This run uses the IHP SG13G2 PDK with a modified .lib file. The gates' delay, capacitance and power values were changed, so the results differ from those of the original IHP SG13G2. The other PDK files (.lef, .gds, wire RC) are unchanged.

File: config.mk
export PLATFORM = ihp-sg13g2
export DESIGN_NAME = reset_sequencer
export DESIGN_NICKNAME = d
export VERILOG_FILES = /design/src/rtl/rst_seq_defs.sv /design/src/rtl/cycle_counter.sv /design/src/rtl/reset_sequencer.sv
export SDC_FILE = /design/constraint.sdc
export NUM_CORES = 1
export LEC_CHECK = 0
export BUFFER_PORTS_ARGS = -buffer_cell sg13g2_buf_2
export CORE_UTILIZATION = 40
export DETAILED_ROUTE_END_ITERATION = 6
export GPL_TIMING_DRIVEN = 0
export LIB_FILES = /design/modified/sg13g2_stdcell_typ_1p20V_25C.lib
export REMOVE_ABC_BUFFERS = 1
export SLEW_MARGIN = 15
export SYNTH_ARGS = -nofsm -noshare
export SYNTH_HDL_FRONTEND = slang
export SYNTH_SLANG_ARGS = --single-unit
File: constraint.sdc
create_clock -name clk -period 1.7 [get_ports clk]
set_input_delay 0 -clock clk [delete_from_list [all_inputs] [get_ports clk]]
set_output_delay 0 -clock clk [all_outputs]
set_load 0.01 [all_outputs]
File: src/rtl/rst_seq_defs.sv
// Shared definitions for the reset sequencer: FSM state encodings.
package rst_seq_defs;

  localparam int unsigned ST_W = 2;

  typedef enum logic [ST_W-1:0] {
    ST_HOLD = 2'd0,
    ST_CAL  = 2'd1,
    ST_RUN  = 2'd2,
    ST_ERR  = 2'd3
  } state_e;

endpackage

File: src/rtl/cycle_counter.sv
// Up-counter with synchronous clear/enable and a terminal-count compare.
module cycle_counter #(
  parameter int unsigned CNT_W = 11
) (
  input  logic             clk,
  input  logic             rst,
  input  logic             clr,
  input  logic             en,
  input  logic [CNT_W-1:0] term,
  output logic             tc
);

  logic [CNT_W-1:0] cnt_q;

  // Count register: cleared on reset or clr, otherwise advances when enabled.
  always_ff @(posedge clk) begin
    if (rst || clr) begin
      cnt_q <= '0;
    end else if (en) begin
      cnt_q <= cnt_q + 1'b1;
    end
  end

  assign tc = (cnt_q == term);

endmodule

File: src/rtl/reset_sequencer.sv
// Staged bring-up for the ADC digital core: hold core reset, launch calibration,
// wait for completion (bounded by a timeout), then report ready or a sticky error.
module reset_sequencer
  import rst_seq_defs::*;
#(
  parameter int unsigned HOLD_CYCLES = 16,
  parameter int unsigned CAL_TIMEOUT = 1024,
  parameter int unsigned CNT_W       = 11
) (
  input  logic            clk,
  input  logic            rst,
  input  logic            soft_rst_req,
  input  logic            cal_done,
  output logic            core_rst,
  output logic            cal_start,
  output logic            ready,
  output logic            timeout_err,
  output logic [ST_W-1:0] state
);

  if (HOLD_CYCLES < 1 || CAL_TIMEOUT < 1 ||
      longint'(HOLD_CYCLES) > (longint'(1) << CNT_W) - 1 ||
      longint'(CAL_TIMEOUT) > (longint'(1) << CNT_W) - 1) begin : g_param_check
    $error("reset_sequencer: HOLD_CYCLES/CAL_TIMEOUT must be >= 1 and fit in CNT_W bits");
  end

  // HOLD leaves on the edge after HOLD_CYCLES counted edges; CAL times out once
  // the counter sits at CAL_TIMEOUT-1 without cal_done.
  localparam logic [CNT_W-1:0] HOLD_TERM = CNT_W'(HOLD_CYCLES);
  localparam logic [CNT_W-1:0] CAL_TERM  = CNT_W'(CAL_TIMEOUT - 1);

  state_e           state_q, state_d;
  logic             core_rst_q, core_rst_d;
  logic             cal_start_q, cal_start_d;
  logic             ready_q, ready_d;
  logic             err_q, err_d;
  logic             cnt_clr, cnt_en, cnt_tc;
  logic [CNT_W-1:0] cnt_term;

  cycle_counter #(
    .CNT_W(CNT_W)
  ) u_cycle_counter (
    .clk (clk),
    .rst (rst),
    .clr (cnt_clr),
    .en  (cnt_en),
    .term(cnt_term),
    .tc  (cnt_tc)
  );

  // State and output registers; rst forces the reset values.
  always_ff @(posedge clk) begin
    if (rst) begin
      state_q     <= ST_HOLD;
      core_rst_q  <= 1'b1;
      cal_start_q <= 1'b0;
      ready_q     <= 1'b0;
      err_q       <= 1'b0;
    end else begin
      state_q     <= state_d;
      core_rst_q  <= core_rst_d;
      cal_start_q <= cal_start_d;
      ready_q     <= ready_d;
      err_q       <= err_d;
    end
  end

  // Next-state, next-output and counter control.
  always_comb begin
    state_d     = state_q;
    core_rst_d  = core_rst_q;
    cal_start_d = 1'b0;
    ready_d     = ready_q;
    err_d       = err_q;
    cnt_clr     = 1'b0;
    cnt_en      = 1'b0;
    cnt_term    = HOLD_TERM;

    if (soft_rst_req) begin
      // Restart from HOLD; the error flag deliberately survives.
      state_d    = ST_HOLD;
      core_rst_d = 1'b1;
      ready_d    = 1'b0;
      cnt_clr    = 1'b1;
    end else begin
      unique case (state_q)
        ST_HOLD: begin
          cnt_term = HOLD_TERM;
          if (cnt_tc) begin
            state_d     = ST_CAL;
            core_rst_d  = 1'b0;
            cal_start_d = 1'b1;
            cnt_clr     = 1'b1;
          end else begin
            cnt_en = 1'b1;
          end
        end
        ST_CAL: begin
          cnt_term = CAL_TERM;
          // cal_done outranks a timeout landing in the same cycle.
          if (cal_done) begin
            state_d = ST_RUN;
            ready_d = 1'b1;
            cnt_clr = 1'b1;
          end else if (cnt_tc) begin
            state_d = ST_ERR;
            err_d   = 1'b1;
            cnt_clr = 1'b1;
          end else begin
            cnt_en = 1'b1;
          end
        end
        ST_RUN: begin
          core_rst_d = 1'b0;
          ready_d    = 1'b1;
        end
        ST_ERR: begin
          core_rst_d = 1'b0;
          ready_d    = 1'b0;
        end
        default: begin
          state_d = ST_HOLD;
        end
      endcase
    end
  end

  assign core_rst    = core_rst_q;
  assign cal_start   = cal_start_q;
  assign ready       = ready_q;
  assign timeout_err = err_q;
  assign state       = state_q;

endmodule

File: ihp-sg13g2_excerpts/config.mk
# From ihp-sg13g2/config.mk (excerpt)
# The design's config.mk overrides what is set with ?=.
export DONT_USE_CELLS += \
sg13g2_lgcp_1 \
sg13g2_sighold \
sg13g2_slgcp_1 \
sg13g2_dfrbp_2
export MIN_ROUTING_LAYER    ?= Metal2
export MAX_ROUTING_LAYER    ?= Metal5
File: ihp-sg13g2_excerpts/tech.lef
# From ihp-sg13g2/lef/sg13g2_tech.lef (excerpt)
LAYER Metal1
  TYPE ROUTING ;
  DIRECTION HORIZONTAL ;
  PITCH 0.42 ;
  WIDTH 0.16 ;
END Metal1
LAYER Metal2
  TYPE ROUTING ;
  DIRECTION VERTICAL ;
  PITCH 0.48 ;
  WIDTH 0.20 ;
END Metal2
LAYER Metal3
  TYPE ROUTING ;
  DIRECTION HORIZONTAL ;
  PITCH 0.42 ;
  WIDTH 0.20 ;
END Metal3
LAYER Metal4
  TYPE ROUTING ;
  DIRECTION VERTICAL ;
  PITCH 0.48 ;
  WIDTH 0.20 ;
END Metal4
LAYER Metal5
  TYPE ROUTING ;
  DIRECTION HORIZONTAL ;
  PITCH 0.42 ;
  WIDTH 0.20 ;
END Metal5
# From ihp-sg13g2/lef/sg13g2_stdcell.lef (excerpt)
SITE CoreSite
  CLASS CORE ;
  SIZE 0.48 BY 3.78 ;
END CoreSite
File: ihp-sg13g2_excerpts/setRC.tcl
# From ihp-sg13g2/setRC.tcl (excerpt)
# Resistance in kohm and capacitance in pF, per um of wire. Final timing uses extracted values instead.
set_layer_rc -layer Metal2 -resistance 2.53519E-03 -capacitance 1.69121E-04
set_layer_rc -layer Metal3 -resistance 1.54329E-03 -capacitance 1.82832E-04
set_layer_rc -layer Metal4 -resistance 6.31424E-04 -capacitance 1.66454E-04
set_layer_rc -layer Metal5 -resistance 6.84051E-04 -capacitance 8.57431E-05
set_wire_rc -signal -resistance 2.07259E-03 -capacitance 1.73072E-04
set_wire_rc -clock -resistance 2.48603E-03 -capacitance 1.44812E-04
File: ihp-sg13g2_excerpts/modified/cells.lib
/* Modified .lib (not the original IHP SG13G2 values) */
/* An excerpt, not the whole library; the values are the modified ones that the flow read. It holds,
   for a selection of cell families, the type with the most total area after synthesis of the first
   run. Some cells of the worst setup path after layout of the first run are included. Some of that
   path's arcs have their delay table, with only the index points near the path's slews and loads.
   Where several tables fit an arc's edges, the slowest sets its delay; tables that set no delay on
   this path are left out. The other tables are samples, cut to their first index points. Everything
   else is left out. */
/* /design/modified/sg13g2_stdcell_typ_1p20V_25C.lib (modified) */
library (sg13g2_stdcell_typ_1p20V_25C) {
  delay_model : table_lookup;
  capacitive_load_unit (1,pf);
  leakage_power_unit : "1pW";
  time_unit : "1ns";
  voltage_unit : "1V";
  input_threshold_pct_fall : 50;
  input_threshold_pct_rise : 50;
  nom_voltage : 1.2;
  output_threshold_pct_fall : 50;
  output_threshold_pct_rise : 50;
  slew_lower_threshold_pct_fall : 20;
  slew_lower_threshold_pct_rise : 20;
  slew_upper_threshold_pct_fall : 80;
  slew_upper_threshold_pct_rise : 80;
  power_lut_template (POWER_7x7ds1) {
    variable_1 : input_transition_time;
    variable_2 : total_output_net_capacitance;
  }
  lu_table_template (TIMING_DELAY_7x7ds1) {
    variable_1 : input_net_transition;
    variable_2 : total_output_net_capacitance;
  }
  power_lut_template (passive_POWER_7x1ds1) {
    variable_1 : input_transition_time;
  }
  cell (sg13g2_a21o_1) {
    area : 12.7008;
    cell_leakage_power : 118.722;
    pin (X) {
      direction : "output";
      function : "((A1*A2)+B1)";
      timing () {
        related_pin : "A2";
        timing_sense : positive_unate;
        timing_type : combinational;
        when : "!B1";
        cell_fall (TIMING_DELAY_7x7ds1) {
          index_1 ("0.0186, 0.0966");
          index_2 ("0.001, 0.0234");
          values ( \
            "0.149824, 0.245899", \
            "0.196388, 0.293444" \
          );
        }
      }
      internal_power () {
        related_pin : "B1";
        rise_power (POWER_7x7ds1) {
          index_1 ("0.0186, 0.0966");
          index_2 ("0.001, 0.0234");
          values ( \
            "0.0041146, 0.00438857", \
            "0.00388021, 0.00411272" \
          );
        }
      }
    }
    pin (A1) {
      direction : "input";
      capacitance : 0.00214689;
    }
    pin (A2) {
      direction : "input";
      capacitance : 0.0022178;
    }
    pin (B1) {
      direction : "input";
      capacitance : 0.00207899;
    }
  }
  cell (sg13g2_and4_1) {
    area : 14.5152;
    cell_leakage_power : 132.161;
    pin (X) {
      direction : "output";
      function : "(A*B*C*D)";
      timing () {
        related_pin : "A";
        timing_sense : positive_unate;
        timing_type : combinational;
        cell_rise (TIMING_DELAY_7x7ds1) {
          index_1 ("0.0186, 0.0966");
          index_2 ("0.001, 0.0234, 0.039");
          values ( \
            "0.126299, 0.218282, 0.268862", \
            "0.159685, 0.252428, 0.302919" \
          );
        }
      }
    }
    pin (A) {
      direction : "input";
      capacitance : 0.0021091;
    }
    pin (B) {
      direction : "input";
      capacitance : 0.00222125;
    }
    pin (C) {
      direction : "input";
      capacitance : 0.00221716;
    }
    pin (D) {
      direction : "input";
      capacitance : 0.00222424;
    }
  }
  cell (sg13g2_buf_2) {
    area : 9.072;
    pin (X) {
      direction : "output";
      function : "A";
      timing () {
        related_pin : "A";
        timing_sense : positive_unate;
        timing_type : combinational;
        cell_rise (TIMING_DELAY_7x7ds1) {
          index_1 ("0.0966, 0.174, 0.3294, 0.6408");
          index_2 ("0.001, 0.0468");
          values ( \
            "0.183276, 0.322857", \
            "0.230757, 0.373241", \
            "0.299472, 0.450245", \
            "0.393837, 0.563988" \
          );
        }
        cell_fall (TIMING_DELAY_7x7ds1) {
          index_1 ("0.0186, 0.0966");
          index_2 ("0.001, 0.0468, 0.078");
          values ( \
            "0.119653, 0.240233, 0.309104", \
            "0.190764, 0.313892, 0.382929" \
          );
        }
      }
    }
    pin (A) {
      direction : "input";
      capacitance : 0.00191206;
    }
  }
  cell (sg13g2_buf_8) {
    area : 23.5872;
    cell_leakage_power : 706.544;
    pin (X) {
      direction : "output";
      function : "A";
    }
    pin (A) {
      direction : "input";
      capacitance : 0.00625302;
    }
  }
  cell (sg13g2_dfrbpq_1) {
    area : 48.9888;
    cell_leakage_power : 342.046;
    pin (Q) {
      direction : "output";
      function : "IQ";
      timing () {
        related_pin : "CLK";
        timing_sense : non_unate;
        timing_type : rising_edge;
        cell_fall (TIMING_DELAY_7x7ds1) {
          index_1 ("0.0186, 0.0966, 0.174, 0.3294");
          index_2 ("0.001, 0.0234, 0.039");
          values ( \
            "0.194399, 0.263489, 0.307101", \
            "0.241786, 0.311035, 0.35482", \
            "0.273643, 0.342855, 0.386592", \
            "0.319672, 0.388909, 0.432702" \
          );
        }
      }
    }
    pin (CLK) {
      direction : "input";
      capacitance : 0.00246502;
      internal_power () {
        rise_power (passive_POWER_7x1ds1) {
          index_1 ("0.0186, 0.0966, 0.174");
          values ( \
            "0.00850604, 0.00820859, 0.00822891" \
          );
        }
      }
    }
    pin (D) {
      direction : "input";
      capacitance : 0.00126346;
    }
    pin (RESET_B) {
      direction : "input";
      capacitance : 0.00452713;
    }
    ff (IQ,IQN) {
      clear : "RESET_B'";
      clocked_on : "CLK";
      next_state : "D";
    }
  }
  cell (sg13g2_inv_1) {
    area : 5.4432;
    cell_leakage_power : 71.1936;
    pin (Y) {
      direction : "output";
      function : "!(A)";
      timing () {
        related_pin : "A";
        timing_sense : negative_unate;
        timing_type : combinational;
        cell_rise (TIMING_DELAY_7x7ds1) {
          index_1 ("0.0186, 0.0966");
          index_2 ("0.001, 0.0234");
          values ( \
            "0.0285849, 0.118007", \
            "0.0553684, 0.177057" \
          );
        }
      }
    }
    pin (A) {
      direction : "input";
      capacitance : 0.00226529;
    }
  }
  cell (sg13g2_nand2_1) {
    area : 7.2576;
    cell_leakage_power : 49.5598;
    pin (Y) {
      direction : "output";
      function : "!(A*B)";
    }
    pin (A) {
      direction : "input";
      capacitance : 0.00253962;
    }
    pin (B) {
      direction : "input";
      capacitance : 0.00262075;
    }
  }
  cell (sg13g2_nand2_2) {
    area : 10.8864;
    pin (Y) {
      direction : "output";
      function : "!(A*B)";
      timing () {
        related_pin : "B";
        timing_sense : negative_unate;
        timing_type : combinational;
        cell_fall (TIMING_DELAY_7x7ds1) {
          index_1 ("0.174, 0.3294");
          index_2 ("0.001, 0.0468");
          values ( \
            "0.11882, 0.338861", \
            "0.146895, 0.425882" \
          );
        }
      }
    }
    pin (A) {
      direction : "input";
      capacitance : 0.00492063;
    }
    pin (B) {
      direction : "input";
      capacitance : 0.00502755;
    }
  }
  cell (sg13g2_nor3_2) {
    area : 16.3296;
    pin (Y) {
      direction : "output";
      function : "!(A+B+C)";
      timing () {
        related_pin : "B";
        timing_sense : negative_unate;
        timing_type : combinational;
        cell_fall (TIMING_DELAY_7x7ds1) {
          index_1 ("0.0186, 0.0966");
          index_2 ("0.001, 0.0468");
          values ( \
            "0.0441935, 0.134364", \
            "0.0901212, 0.214045" \
          );
        }
      }
    }
    pin (A) {
      direction : "input";
      capacitance : 0.00431977;
    }
    pin (B) {
      direction : "input";
      capacitance : 0.00431385;
    }
    pin (C) {
      direction : "input";
      capacitance : 0.00417889;
    }
  }
  cell (sg13g2_nor4_2) {
    area : 21.7728;
    cell_leakage_power : 149.651;
    pin (Y) {
      direction : "output";
      function : "!(A+B+C+D)";
      internal_power () {
        related_pin : "D";
        rise_power (POWER_7x7ds1) {
          index_1 ("0.0186, 0.0966, 0.174");
          index_2 ("0.001, 0.0468");
          values ( \
            "0.00571521, 0.00621384", \
            "0.00546716, 0.00584196", \
            "0.00567377, 0.00573366" \
          );
        }
      }
    }
    pin (A) {
      direction : "input";
      capacitance : 0.00431916;
    }
    pin (B) {
      direction : "input";
      capacitance : 0.00428787;
    }
    pin (C) {
      direction : "input";
      capacitance : 0.00425404;
    }
    pin (D) {
      direction : "input";
      capacitance : 0.00415048;
    }
  }
  cell (sg13g2_o21ai_1) {
    area : 9.072;
    cell_leakage_power : 94.98;
    pin (Y) {
      direction : "output";
      function : "!((A1+A2)*B1)";
      timing () {
        related_pin : "A1";
        timing_sense : negative_unate;
        timing_type : combinational;
        cell_rise (TIMING_DELAY_7x7ds1) {
          index_1 ("0.0186, 0.0966");
          index_2 ("0.001, 0.0234");
          values ( \
            "0.117641, 0.393584", \
            "0.167813, 0.450616" \
          );
        }
      }
    }
    pin (A1) {
      direction : "input";
      capacitance : 0.00279839;
    }
    pin (A2) {
      direction : "input";
      capacitance : 0.0027727;
    }
    pin (B1) {
      direction : "input";
      capacitance : 0.00266399;
    }
  }
  cell (sg13g2_or4_2) {
    area : 16.3296;
    cell_leakage_power : 129.265;
    pin (X) {
      direction : "output";
      function : "(A+B+C+D)";
      timing () {
        related_pin : "A";
        timing_sense : positive_unate;
        timing_type : combinational;
        cell_rise (TIMING_DELAY_7x7ds1) {
          index_1 ("0.0186, 0.0966");
          index_2 ("0.001, 0.0468, 0.078");
          values ( \
            "0.0932579, 0.184004, 0.237232", \
            "0.147719, 0.238765, 0.291948" \
          );
        }
      }
    }
    pin (A) {
      direction : "input";
      capacitance : 0.00231113;
    }
    pin (B) {
      direction : "input";
      capacitance : 0.00224562;
    }
    pin (C) {
      direction : "input";
      capacitance : 0.00221715;
    }
    pin (D) {
      direction : "input";
      capacitance : 0.00214025;
    }
  }
  cell (sg13g2_tiehi) {
    area : 7.2576;
    cell_leakage_power : 33.6783;
    pin (L_HI) {
      direction : "output";
      function : "1";
    }
  }
}
(results with the modified .lib)
* Word-level counts from Yosys, hierarchy flattened
Cells that the tools add are included.
** Word-level totals
- Bits in registers :: 17
- Logic and storage cells :: 47
** Cells by class
- Add/subtract/negate cells :: 1
- Eq/ne operators :: 7
- Muxes and demuxes :: 18
- Bitwise operators :: 3
- Reduce and logical (&&, ||, !) cells :: 12
** Operator list (number)
- $mux W10 :: 2
- $add A11 B1 Y11 const B :: 1
- $eq A11 B10 Y1 :: 1
- $mux W1 :: 8
- $mux W2 :: 3
- $pmux W1 S2 :: 3
- $eq A2 B2 Y1 const B :: 2
- $ne A2 B2 Y1 const B :: 2
- $pmux W2 S2 :: 1
- $reduce_and A2 Y1 :: 2
- $reduce_and A4 Y1 :: 1
- $reduce_bool A2 Y1 :: 2
- $reduce_or A2 Y1 :: 2
- $ne A3 B3 Y1 const B :: 1
- $not A1 Y1 :: 3
- $pmux W1 S3 :: 1
- $reduce_and A3 Y1 :: 1
- $reduce_bool A3 Y1 :: 1
- $reduce_or A3 Y1 :: 1
- $eq A2 B1 Y1 const B :: 1
- $logic_not A2 Y1 :: 1
- $logic_or A1 B1 Y1 :: 1

* Logic depth before layout (Yosys ltp)
Gate-level depths: netlist of the first run.
- Depth after elaboration :: 9
- Gate-level depth with buffers :: 8
- Depth with buffers taken out :: 6

* Modules after synthesis
Synthesis of the first run repeated with hierarchy kept, for this count alone.
** Unflattened totals
- Cells, all modules :: 109
- Area total of the unflattened synthesis :: 1839.8 µm²
** By module, submodules not included
- cycle_counter :: instances 1, cells each 74, area each 1244.7 µm², seq. area each 538.9 µm²
- reset_sequencer :: instances 1, cells each 35, area each 595.1 µm², seq. area each 293.9 µm²

* Least setup slack after synthesis of the first run
No wires, ideal clock.
- Path type :: flip-flop to flip-flop
- Start point :: register u_cycle_counter.cnt_q[7]
- End point :: register u_cycle_counter.cnt_q[7]
- Setup time :: 155 ps
- Arrival time :: 1704 ps
- Setup slack :: -159 ps
- Stages on the path, launching flop included :: 9
- Path buffers :: 2
- Cell sequence :: dfrbpq_1 > nor4_1 > nand2_1 > nor4_2 > or3_1 > buf_8 > buf_16 > nor4_2 > a21o_1
** Between the ends
- Longest elaborated chain between the ends :: 6
- Elaborated cells on any way between the ends :: 11
- Classes of those cells :: 1 x add/sub; 1 x eq/ne; 8 x mux; 1 x reduce/logical
** Ends and longest elaborated chain
- start: declaration :: line cycle_counter.sv:13 : logic [CNT_W-1:0] cnt_q;
- start signal: assignment :: line cycle_counter.sv:20 : cnt_q <= cnt_q + 1'b1;
- $eq A11 B10 Y1 :: line cycle_counter.sv:24 : assign tc = (cnt_q == term);
- $mux W1 :: line reset_sequencer.sv:89, reset_sequencer.sv:105
- $mux W1 :: line reset_sequencer.sv:101 : if (cal_done) begin
- $pmux W1 S2 :: line reset_sequencer.sv:86 : unique case (state_q)
- $mux W1 :: line reset_sequencer.sv:79 : if (soft_rst_req) begin
- $logic_or A1 B1 Y1 :: line cycle_counter.sv:17 : if (rst || clr) begin
Several ways; a longest one is shown, not always the timed one.
A chain may end at the register's enable or synchronous reset.

* Worst setup path in the final report of the first run
- Start point :: register u_cycle_counter.cnt_q[9]
- End point :: register u_cycle_counter.cnt_q[9]
The elaborated chain is that of the path after synthesis.

* Cells and area after synthesis of the first run, for the excerpt's cell types
** Cells by type
- dfrbpq_1 :: number 17, total area 832.8 µm²
- nor4_2 :: number 7, total area 152.4 µm²
- a21o_1 :: number 10, total area 127.0 µm²
- o21ai_1 :: number 8, total area 72.6 µm²
- buf_8 :: number 3, total area 70.8 µm²
- nand2_1 :: number 8, total area 58.1 µm²
- or4_2 :: number 3, total area 49.0 µm²
- inv_1 :: number 7, total area 38.1 µm²
- nor3_2 :: number 1, total area 16.3 µm²
- and4_1 :: number 1, total area 14.5 µm²
- tiehi :: number 1, total area 7.3 µm²
- other types (14) :: number 42, total area 440.9 µm²
- all cells :: number 108, total area 1879.7 µm²

* Worst setup path after layout of the first run, arc by arc
With extracted wires. A load is pins plus wire; the timer also models wire resistance, so a delay can differ from the table's value at that load.
** Start of the path
- Path type :: flip-flop to flip-flop
- Clock arrival at the launching flip-flop :: 0.3874 ns
** Arcs
- dfrbpq_1 :: timing arc CLK to Q, transitions rise to fall, wire delay to the input 0.0000 ns, slew at the input 0.1016 ns, output load 0.0189 pF, arc delay 0.2990 ns, output arrival 0.6864 ns
- nor4_2 :: timing arc C to Y, transitions fall to rise, wire delay to the input 0.0003 ns, slew at the input 0.0828 ns, output load 0.0082 pF, arc delay 0.2622 ns, output arrival 0.9488 ns
- nand2_2 :: timing arc B to Y, transitions rise to fall, wire delay to the input 0.0001 ns, slew at the input 0.2232 ns, output load 0.0077 pF, arc delay 0.1624 ns, output arrival 1.1114 ns
- nor4_2 :: timing arc B to Y, transitions fall to rise, wire delay to the input 0.0001 ns, slew at the input 0.1052 ns, output load 0.0084 pF, arc delay 0.3026 ns, output arrival 1.4140 ns
- buf_2 :: timing arc A to X, transitions rise to rise, wire delay to the input 0.0001 ns, slew at the input 0.2321 ns, output load 0.0139 pF, arc delay 0.2974 ns, output arrival 1.7115 ns
- nor3_2 :: timing arc B to Y, transitions rise to fall, wire delay to the input 0.0001 ns, slew at the input 0.0913 ns, output load 0.0122 pF, arc delay 0.1165 ns, output arrival 1.8282 ns
- buf_2 :: timing arc A to X, transitions fall to fall, wire delay to the input 0.0002 ns, slew at the input 0.0857 ns, output load 0.0110 pF, arc delay 0.2077 ns, output arrival 2.0361 ns
- a21o_1 :: timing arc A1 to X, transitions fall to fall, wire delay to the input 0.0002 ns, slew at the input 0.0612 ns, output load 0.0027 pF, arc delay 0.1686 ns, output arrival 2.2049 ns
- a21o_1 :: timing arc A2 to X, transitions fall to fall, wire delay to the input 0.0000 ns, slew at the input 0.0422 ns, output load 0.0023 pF, arc delay 0.1696 ns, output arrival 2.3746 ns
** End of the path
- Arrival time :: 2.3746 ns
- Data required time :: 1.9630 ns
- Setup slack :: -0.4116 ns

(results with the modified .lib)
==> results of run 1 <==
[cell type report]
class | count | area share [%]
Inverter | 7 | 1.55
Clock buffer | 8 | 3.61
Tie cell | 17 | 5.00
Timing Repair Buffer | 43 | 17.9
Sequential cell | 17 | 34.4
Multi-Input combinational cell | 79 | 37.6
[power by group through the flow]
stage	Combinational [mW]	Sequential [mW]	Clock, mW
6_report	0.0404	0.410	0.186
3_5_place_dp	0.0222	0.422	0
2_1_floorplan	0.0147	0.421	0
3_3_place_gp	0.0208	0.422	0
4_1_cts	0.0323	0.409	0.193
5_1_grt	0.0449	0.409	0.212
[cells by family after synthesis]
family | count (synthesis)
buffers and inverters | 11
DFF | 17
other | 1
AOI/OAI and AO/OA | 26
and+or+nand+nor | 53
[registers in the layout, indices dropped and copies added, names as in the netlist]
signal / flops
core_rst: 1
ready: 1
state: 2
cal_start: 1
timeout_err: 1
u_cycle_counter.cnt_q: 11
[what timing repair did]
action                     CTS  global route
setup buffers               21             5
pin swaps                   21             4
hold buffers                 3             1
setup endpoints to repair   16            16
hold endpoints to repair     6             4
cloned                       0             0
gates resized for setup     22             3
[layout by cell type (no fill, tap or decap), types with 4 or more instances in the layout]
cell | synthesis | routed
a21o_1 | 10 | 10
a21oi_1 | 5 | 5
buf_1 | 0 | 24
buf_2 | 0 | 17
dfrbpq_1 | 17 | 9
dfrbpq_2 | 0 | 8
dlygate4sd3_1 | 0 | 4
inv_1 | 7 | 7
nand2_1 | 8 | 7
nand2b_1 | 4 | 4
nor2_1 | 10 | 8
nor3_1 | 5 | 4
nor4_2 | 7 | 9
o21ai_1 | 8 | 8
tiehi | 1 | 17
[synth_stat cells (all sizes together)]
cell type	count
a21o	10
a21oi	5
a221oi	2
a22oi	1
and2	1
and4	1
buf	4
dfrbpq	17
inv	7
nand2	8
nand2b	4
nand3	2
nand3b	2
nand4	1
nor2	10
nor3	6
nor4	10
o21ai	8
or2	2
or3	3
or4	3
tiehi	1
[layer usage]
layer | GRT usage, % | routed length [um] | vias up
Metal5 | 0 | 0 | -
Metal4 | 0 | 180 | 0
Metal3 | 6.83 | 1390 | 32
Metal2 | 14.9 | 2050 | 412
Metal1 | - | - | 512
[through the flow]
stage / total power, mW / instances / setup TNS, ps
after global placement: 0.442 / 129 / -7950
after global routing: 0.666 / 171 / -7570
after detailed placement: 0.444 / 135 / -15110
final: 0.636 / 171 / -4710
after CTS: 0.635 / 165 / -3130
after floorplan: 0.436 / 120 / -2990
[critical path, stage by stage, from the launching register on]
cell and delay, ps:
dfrbpq_1 300, nor4_2 260, nand2_2 160, nor4_2 300
buf_2 300, nor3_2 120, buf_2 210, a21o_1 170
a21o_1 170
[path summary, 6_finish.rpt]
check	startpoint	depth (start not counted)	slack, ps	end
worst max-delay path	u_cycle_counter.cnt_q[9]$_SDFFE_PP0P_	8	-410	u_cycle_counter.cnt_q[9]$_SDFFE_PP0P_
worst min-delay path	cal_done	3	50	ready$_SDFFE_PP0P_
worst max register to register	u_cycle_counter.cnt_q[9]$_SDFFE_PP0P_	8	-410	u_cycle_counter.cnt_q[9]$_SDFFE_PP0P_
worst min register to register	timeout_err$_SDFFE_PP0P_	2	420	timeout_err$_SDFFE_PP0P_
==> impl_metrics.ini, run 1 <==
[run_status]
status = finished, violations left
violations = negative setup slack

[power_and_ir_drop]
p_int_uw = 531
switching_share_pct = 16.5
ir_drop_mv = 2.47
power_frac_clock_pct = 29.3
p_switching_uw = 105
power_density_nw_per_um2 = 258
seq_power_share_pct = 64.4
power_frac_comb_pct = 6.3
p_leak_nw = 84.0

[synthesis]
yosysSeqAreaShare_pct = 44.3
muxShareOfSynthArea_pct = 0
syn_avg_cell_area_sq_um = 17.4
synth-seq-cells = 17
synth_xor_area_share_pct = 0
synth_top_area_share_pct = 44.3
synth_compound_area_share_pct = 15.2
synth_comb_area_leader = simple AND/OR/NAND/NOR gates
yosys.area.top_type = dfrbpq_1
synth-simple-area-share_pct = 32.0
syn_area_sq_um = 1880
ys.warnings.count = 1
yosys-top-cells-area = dfrbpq_1, nor4_2, a21o_1
netlist_instances = 108
synth_cell_types = 25

[clock_tree]
clockBufferDepth = 2
clk_latency_ps = 400
root_buffer = buf_2
htree_levels = 2
clkSlewWorstSetupHoldPaths_ps = 100
cts_buffers = 5
cts.sinks = 17
tritoncts = done

[global_route]
grt_pass1_vias = 974
grt_pass1_wl_um = 5900
antenna_found_initial = 0
grt-ovfl-total = 0
grt_max_degree = 9
grt_use_total_pct = 5.16

[placement]
gp_congestion = 0.436
port_buffers = 9
hpwl_um = 2230
post_dp_cell_area_sq_um = 2000
place_ws_ps = -1510

[drt]
detail-route-antenna-nets = 0
wl_per_cell_um = 21.1
drtIter0Drc = 107
routed_via_density = 5.59
vias = 956
drt_pre_antenna_iters = 4
routed_wl_um = 3620
remaining_drc_errors = 0

[timing]
post-route-period-util_pct = 124
hold_ws_ps = 45.7
worst_slew_pin_slew_ps = 315
fanout_violations = 0
setup-violations-final = 15
clock.fmax_ghz = 0.474
layout_min_cycle_time_ps = 2110
fin_ws_ps = -412
final_hold_viol_count = 0
finClkSkew_ps = 11.8
rsz0062_at_grt = true
slew_headroom_pct = 87.5
maxSlewViolCount = 0

[layout]
synthToLayoutAreaGrowth_pct = 31.2
diodes = 0
multi_input_comb_area_sq_um = 927
seq_area_sq_um = 847
fillCellCount = 250
finalNetCount = 174
layout-drive-gt1-share_pct = 29.8
fin_area_sq_um = 2470
final_core_util_pct = 56.3

[critical_path]
cp-start-kind = flip-flop
critical_path_arrival_ps = 2370
endpoint_kind = flip-flop
required_ps = 1960
path_max_fanout = 4
worstSetupPathType = reg2reg

[floorplan]
chipHeight_um = 104
die_x_um = 104
die_area_sq_um = 10700
start_util_pct = 42.9
core-area_sq_um = 4380
num_rows = 17
tap-cell-count = 0
ios = 10

[run]
cap_viol_max_count = 0

[worst_hold_path]
worst_hold_path_type = in2reg
Note: power is estimated with default switching activity, not from simulation.
==> run 2: changes to the inputs <==
--- a/config.mk
+++ b/config.mk
@@ -15,3 +15,4 @@
 export SYNTH_ARGS = -nofsm -noshare
 export SYNTH_HDL_FRONTEND = slang
 export SYNTH_SLANG_ARGS = --single-unit
+export TNS_END_PERCENT = 20
(results with the modified .lib)
==> run 2 against run 1 <==
Cell count is 3.5% lower. Clock power hardly changed. Power is 0.47% lower. Design area is 2.2% lower. Clock skew hardly changed. Sequential power hardly changed. The run still ends with negative setup slack unresolved. Utilization is 1.2 points lower. Critical path depth is 1 lower. Worst hold slack worse by 2.7 ps. Critical path type unchanged.
==> impl_metrics.ini, run 2 (synthesis gave the netlist of run 1 again) <==
[drt]
routed_via_density = 5.67
routed_wl_um = 3530
drtIter0Drc = 89
drt_pre_antenna_iters = 4
wl_per_cell_um = 21.4
remaining_drc_errors = 0
detail-route-antenna-nets = 0
vias = 935

[run_status]
status = finished, violations left
violations = negative setup slack

[placement]
post_dp_cell_area_sq_um = 2000
place_ws_ps = -1510
hpwl_um = 2230
gp_congestion = 0.436
dp_cells = 135
port_buffers = 9

[critical_path]
path_max_fanout = 4
endpoint_kind = flip-flop
critical_path_arrival_ps = 2270
cp-start-kind = flip-flop
reg2reg_to = state[0]$_SDFFE_PP0P_
r2r-start = u_cycle_counter.cnt_q[9]$_SDFFE_PP0P_
rr_worst_depth = 7
worstSetupPathType = reg2reg
r2r_slack_ps = -370
required_ps = 1900
crit_end = state[0]$_SDFFE_PP0P_
crit_start = u_cycle_counter.cnt_q[9]$_SDFFE_PP0P_

[layout]
fin_cells = 165
finalNetCount = 168
seq_area_sq_um = 847
synthToLayoutAreaGrowth_pct = 28.3
layout_common_cells = buf_1, tiehi, buf_2
layout_commonest_cell = buf_1
diodes = 0
final_core_util_pct = 55.1
multi_input_comb_area_sq_um = 933
layout-drive-gt1-share_pct = 30.9
fin_area_sq_um = 2410
largest_register_ffs = 11
fillCellCount = 248
regMostFlops = u_cycle_counter.cnt_q

[floorplan]
core-area_sq_um = 4380
num_rows = 17
chipHeight_um = 104
start_util_pct = 42.9
die_area_sq_um = 10700
ios = 10
tap-cell-count = 0
die_x_um = 104

[clock_tree]
htree_levels = 2
tritoncts = done
cts.sinks = 17
clkSlewWorstSetupHoldPaths_ps = 100
clockBufferDepth = 2
cts_buffers = 5
clk_latency_ps = 400
root_buffer = buf_2

[run]
cap_viol_max_count = 0

[timing]
fanout_violations = 0
rsz0062_at_grt = true
worst_slew_pin_slew_ps = 375
slew_headroom_pct = 85.0
setup-violations-final = 16
finClkSkew_ps = 12.0
clock.fmax_ghz = 0.484
maxSlewViolCount = 0
fin_ws_ps = -366
hold_ws_ps = 43.0
layout_min_cycle_time_ps = 2070
tns_ps = -4480
post-route-period-util_pct = 122
final_hold_viol_count = 0

[power_and_ir_drop]
p_leak_nw = 85.6
finalPower_uw = 633
ir_drop_mv = 1.54
power_density_nw_per_um2 = 263

[global_route]
grt_pass1_vias = 971
metal3_usage_pct = 6.80
grt_max_degree = 9
antenna_found_initial = 0
busiest_layer = Metal2
grtUsagemetal4_pct = 0
global_route.usage.metal2_pct = 14.8
grt_use_total_pct = 5.14
grt-ovfl-total = 0
grt_pass1_wl_um = 5880

[worst_hold_path]
hold_depth = 3
worst_hold_path_type = in2reg
-- run 2: what timing repair did --
| action | CTS | global route |
|---|---|---|
| endpoints found under the setup margin | 16 | 16 |
| hold buffers | 3 | 1 |
| pin swaps | 18 | 4 |
| setup buffers | 20 | 0 |
| gates cloned | 0 | 0 |
| hold endpoints to repair | 6 | 4 |
| resized for setup | 21 | 4 |
-- run 2: how the worst min path moves through the flow --
stage                             from                       end  slack [ps]
after floorplan                    rst  timeout_err$_SDFFE_PP0P_          80
after global placement             rst  timeout_err$_SDFFE_PP0P_         250
after detailed placement           rst  timeout_err$_SDFFE_PP0P_         260
after CTS                 soft_rst_req     state[0]$_SDFFE_PP0P_           4
after global routing          cal_done        ready$_SDFFE_PP0P_           4
final                         cal_done        ready$_SDFFE_PP0P_          40
-- run 2: final cells by class --
class                      instances  area share, %
inverter                           7           1.58
clock buffer                       8           3.69
timing repair buffer              37           15.8
multi-input combinational         79           38.7
sequential                        17           35.1
tie                               17           5.12
-- run 2: critical path, stage by stage (launching register included) --
cell,delay (ps)
dfrbpq_1,300
nor4_2,260
nand2_2,160
nor4_2,300
buf_2,300
buf_1,210
nand2b_1,140
a221oi_1,200
-- run 2: per-layer routing --
metal,vias up,wire length [um]
Metal1,501,-
Metal2,398,1990
Metal3,36,1330
Metal4,0,214
Metal5,-,0
-- run 2: where the power goes --
group | total (mW) | switching (mW) | internal (mW)
Sequential | 0.410 | 0.00105 | 0.409
Combinational | 0.0370 | 0.0199 | 0.0171
Clock | 0.187 | 0.0836 | 0.103
Total | 0.633 | 0.105 | 0.529
==> run 3: changes to the inputs <==
--- a/config.mk
+++ b/config.mk
@@ -5,7 +5,7 @@
 export SDC_FILE = /design/constraint.sdc
 export NUM_CORES = 1
 export LEC_CHECK = 0
-export BUFFER_PORTS_ARGS = -buffer_cell sg13g2_buf_2
+export BUFFER_PORTS_ARGS = -buffer_cell sg13g2_buf_4
 export CORE_UTILIZATION = 40
 export DETAILED_ROUTE_END_ITERATION = 6
 export GPL_TIMING_DRIVEN = 0
@@ -14,5 +14,6 @@
 export SLEW_MARGIN = 15
 export SYNTH_ARGS = -nofsm -noshare
 export SYNTH_HDL_FRONTEND = slang
+export SYNTH_HIERARCHICAL = 1
 export SYNTH_SLANG_ARGS = --single-unit
 export TNS_END_PERCENT = 20
(results with the modified .lib)
==> run 3 against run 2 <==
The run still ends with negative setup slack unresolved. Critical path depth increased by 6. Register-to-register slack got worse by 790 ps. Clock skew increased by 3.3 ps. Flip-flop and latch count unchanged. Power up 6.8%. Design area up 8.0%. Synthesized cell count up 0.93%. Die area shrank 1.4%. Synthesized area shrank 2.1%. Cell count unchanged. Global-route usage decreased by 0.28 points. Critical path type unchanged. Critical endpoint is now u_cycle_counter/cnt_q[6]$_SDFFE_PP0P_. Largest power group unchanged.
==> impl_metrics.ini, run 3 <==
[synthesis]
netlist_instances = 109
synth.most_common_cell = dfrbpq_1
syn_avg_cell_area_sq_um = 16.9
ys.flop_type = dfrbpq_1
synth_cell_types = 26
synth_top_area_share_pct = 45.3
synth-seq-cells = 17
syn_area_sq_um = 1840
yosysSeqAreaShare_pct = 45.3
yosys.area.top_type = dfrbpq_1
yosys-top-cells-area = dfrbpq_1, xnor2_1, nor2_1
yosys-top-cells-count = dfrbpq_1, xnor2_1, nor2_1
ys.warnings.count = 4

[global_route]
grt_pass1_wl_um = 5440
grt-ovfl-total = 0
grt_use_total_pct = 4.86
grt_pass1_vias = 859
grt_max_degree = 9
antenna_found_initial = 0

[critical_path]
endpoint_kind = flip-flop
rr_worst_depth = 13
r2r-start = state[1]$_SDFFE_PP0P_
required_ps = 1970
worstSetupPathType = reg2reg
crit_end = u_cycle_counter/cnt_q[6]$_SDFFE_PP0P_
crit_start = state[1]$_SDFFE_PP0P_
cp-start-kind = flip-flop
r2r_slack_ps = -1160
path_max_fanout = 8
reg2reg_to = u_cycle_counter/cnt_q[6]$_SDFFE_PP0P_
critical_path_arrival_ps = 3130

[floorplan]
die_area_sq_um = 10600
core-area_sq_um = 4320
start_util_pct = 42.6
chipHeight_um = 103
die_x_um = 103
ios = 10
num_rows = 17
tap-cell-count = 0

[clock_tree]
htree_levels = 2
cts.sinks = 17
clk_latency_ps = 400
clockBufferDepth = 2
cts_buffers = 5
clkSlewWorstSetupHoldPaths_ps = 110
root_buffer = buf_2
tritoncts = done

[power_and_ir_drop]
power_frac_clock_pct = 27.7
ir_drop_mv = 2.26
p_int_uw = 552
power_frac_comb_pct = 11.2
p_leak_nw = 81.9
power_density_nw_per_um2 = 260
seq_power_share_pct = 61.1
switching_share_pct = 18.4
p_switching_uw = 124

[drt]
routed_wl_um = 3330
remaining_drc_errors = 0
detail-route-antenna-nets = 0
wl_metal3_um = 1200
drtIter0Drc = 84
routed_via_density = 5.18
vias = 854
metal4_length_um = 79
drt-metal2-wl_um = 2060
wl_per_cell_um = 20.2
drt_pre_antenna_iters = 4

[layout]
layout_commonest_cell = tiehi
largest_register_ffs = 11
layout_common_cells = tiehi, dfrbpq_1, xnor2_1
diodes = 0
final_core_util_pct = 60.3
finalNetCount = 168
synthToLayoutAreaGrowth_pct = 41.5
regMostFlops = u_cycle_counter/cnt_q
fillCellCount = 231
layout-drive-gt1-share_pct = 32.1

[run]
cap_viol_max_count = 0

[timing]
fin_ws_ps = -1160
rsz0062_at_grt = true
worst_slew_pin_slew_ps = 535
maxSlewViolCount = 0
final_hold_viol_count = 0
slew_headroom_pct = 78.7
layout_min_cycle_time_ps = 2860
hold_ws_ps = 98.3
finClkSkew_ps = 15.3
clock.fmax_ghz = 0.350
fanout_violations = 0
post-route-period-util_pct = 168
setup-violations-final = 16

[placement]
port_buffers = 9
gp_congestion = 0.436
hpwl_um = 1950

[worst_hold_path]
holdCritStartpoint = cal_done
worst_hold_path_type = in2reg

[run_status]
status = finished, violations left
violations = negative setup slack
[run 3: worst min path at each step]
stage          slack [ps]  depth (start not counted)                  endpoint
6_report              100                          4        ready$_SDFFE_PP0P_
5_1_grt                70                          4        ready$_SDFFE_PP0P_
4_1_cts                60                          4        ready$_SDFFE_PP0P_
3_5_place_dp          300                          2  timeout_err$_SDFFE_PP0P_
3_3_place_gp          300                          2  timeout_err$_SDFFE_PP0P_
2_1_floorplan          70                          1  timeout_err$_SDFFE_PP0P_
[run 3: power by group through the flow]
stage | Sequential [mW] | Clock [mW] | Combinational, mW
final | 0.414 | 0.187 | 0.0758
after global placement | 0.427 | 0 | 0.0384
after CTS | 0.413 | 0.195 | 0.0679
after floorplan | 0.427 | 0 | 0.0235
after detailed placement | 0.426 | 0 | 0.0416
after global routing | 0.413 | 0.213 | 0.0834
[run 3: final cells by class]
type / count / area [sq um] / area share, %
clock buffers: 8 / 88.9 / 3.41
inverters: 8 / 43.5 / 1.67
multi-input cells: 78 / 963 / 37.0
flip-flops and latches: 17 / 835 / 32.1
tie cells: 19 / 138 / 5.30
repair buffers: 35 / 535 / 20.6
[run 3: cells by family after synthesis]
logic type,after synthesis,share of synthesized area (%)
xor+xnor,15,11.8
buf+inv,11,4.83
other cells,3,1.18
flops,17,45.3
simple gates,48,27.5
mux,4,3.94
compound gates,11,5.42
[run 3: per-layer routing]
layer   vias to the layer above  track usage [%]  part of all wire [%]
Metal1                      467                -                     -
Metal2                      369             13.6                    62
Metal3                       18             6.65                    36
Metal4                        0            0.138                   2.4
Metal5                        -                0                     0
[run 3: critical path, cell delays in order (launching register included)]
cell and delay (ps):
dfrbpq_2 280, nor2_2 110, and2_2 170, buf_16 180
xnor2_1 120, nand4_1 150, nor3_2 110, nor2_2 140
and2_2 150, nand4_1 300, buf_8 330, buf_2 190
nor3_2 170, mux2_1 360
[run 3: timing repair]
item,4_1_cts,5_1_grt
resized for setup,27,11
cloned,0,0
setup buffers,16,1
hold endpoints to repair,6,0
endpoints found under the setup margin,16,16
pin swaps,15,12
hold buffers,4,0
[run 3: metrics by stage]
| stage | instances | setup slack [ps] | setup TNS [ps] | power, mW | cell area, sq um |
|---|---|---|---|---|---|
| finish | 165 | -1160 | -15730 | 0.677 | 2600 |
| detailed placement | 136 | -2120 | -25740 | 0.468 | 2080 |
| CTS | 164 | -1020 | -13760 | 0.676 | 2540 |
| floorplan | 122 | -1340 | -13580 | 0.450 | 1910 |
| global placement | 131 | -1810 | -19850 | 0.465 | 2040 |
| global route | 165 | -1310 | -18480 | 0.710 | 2600 |
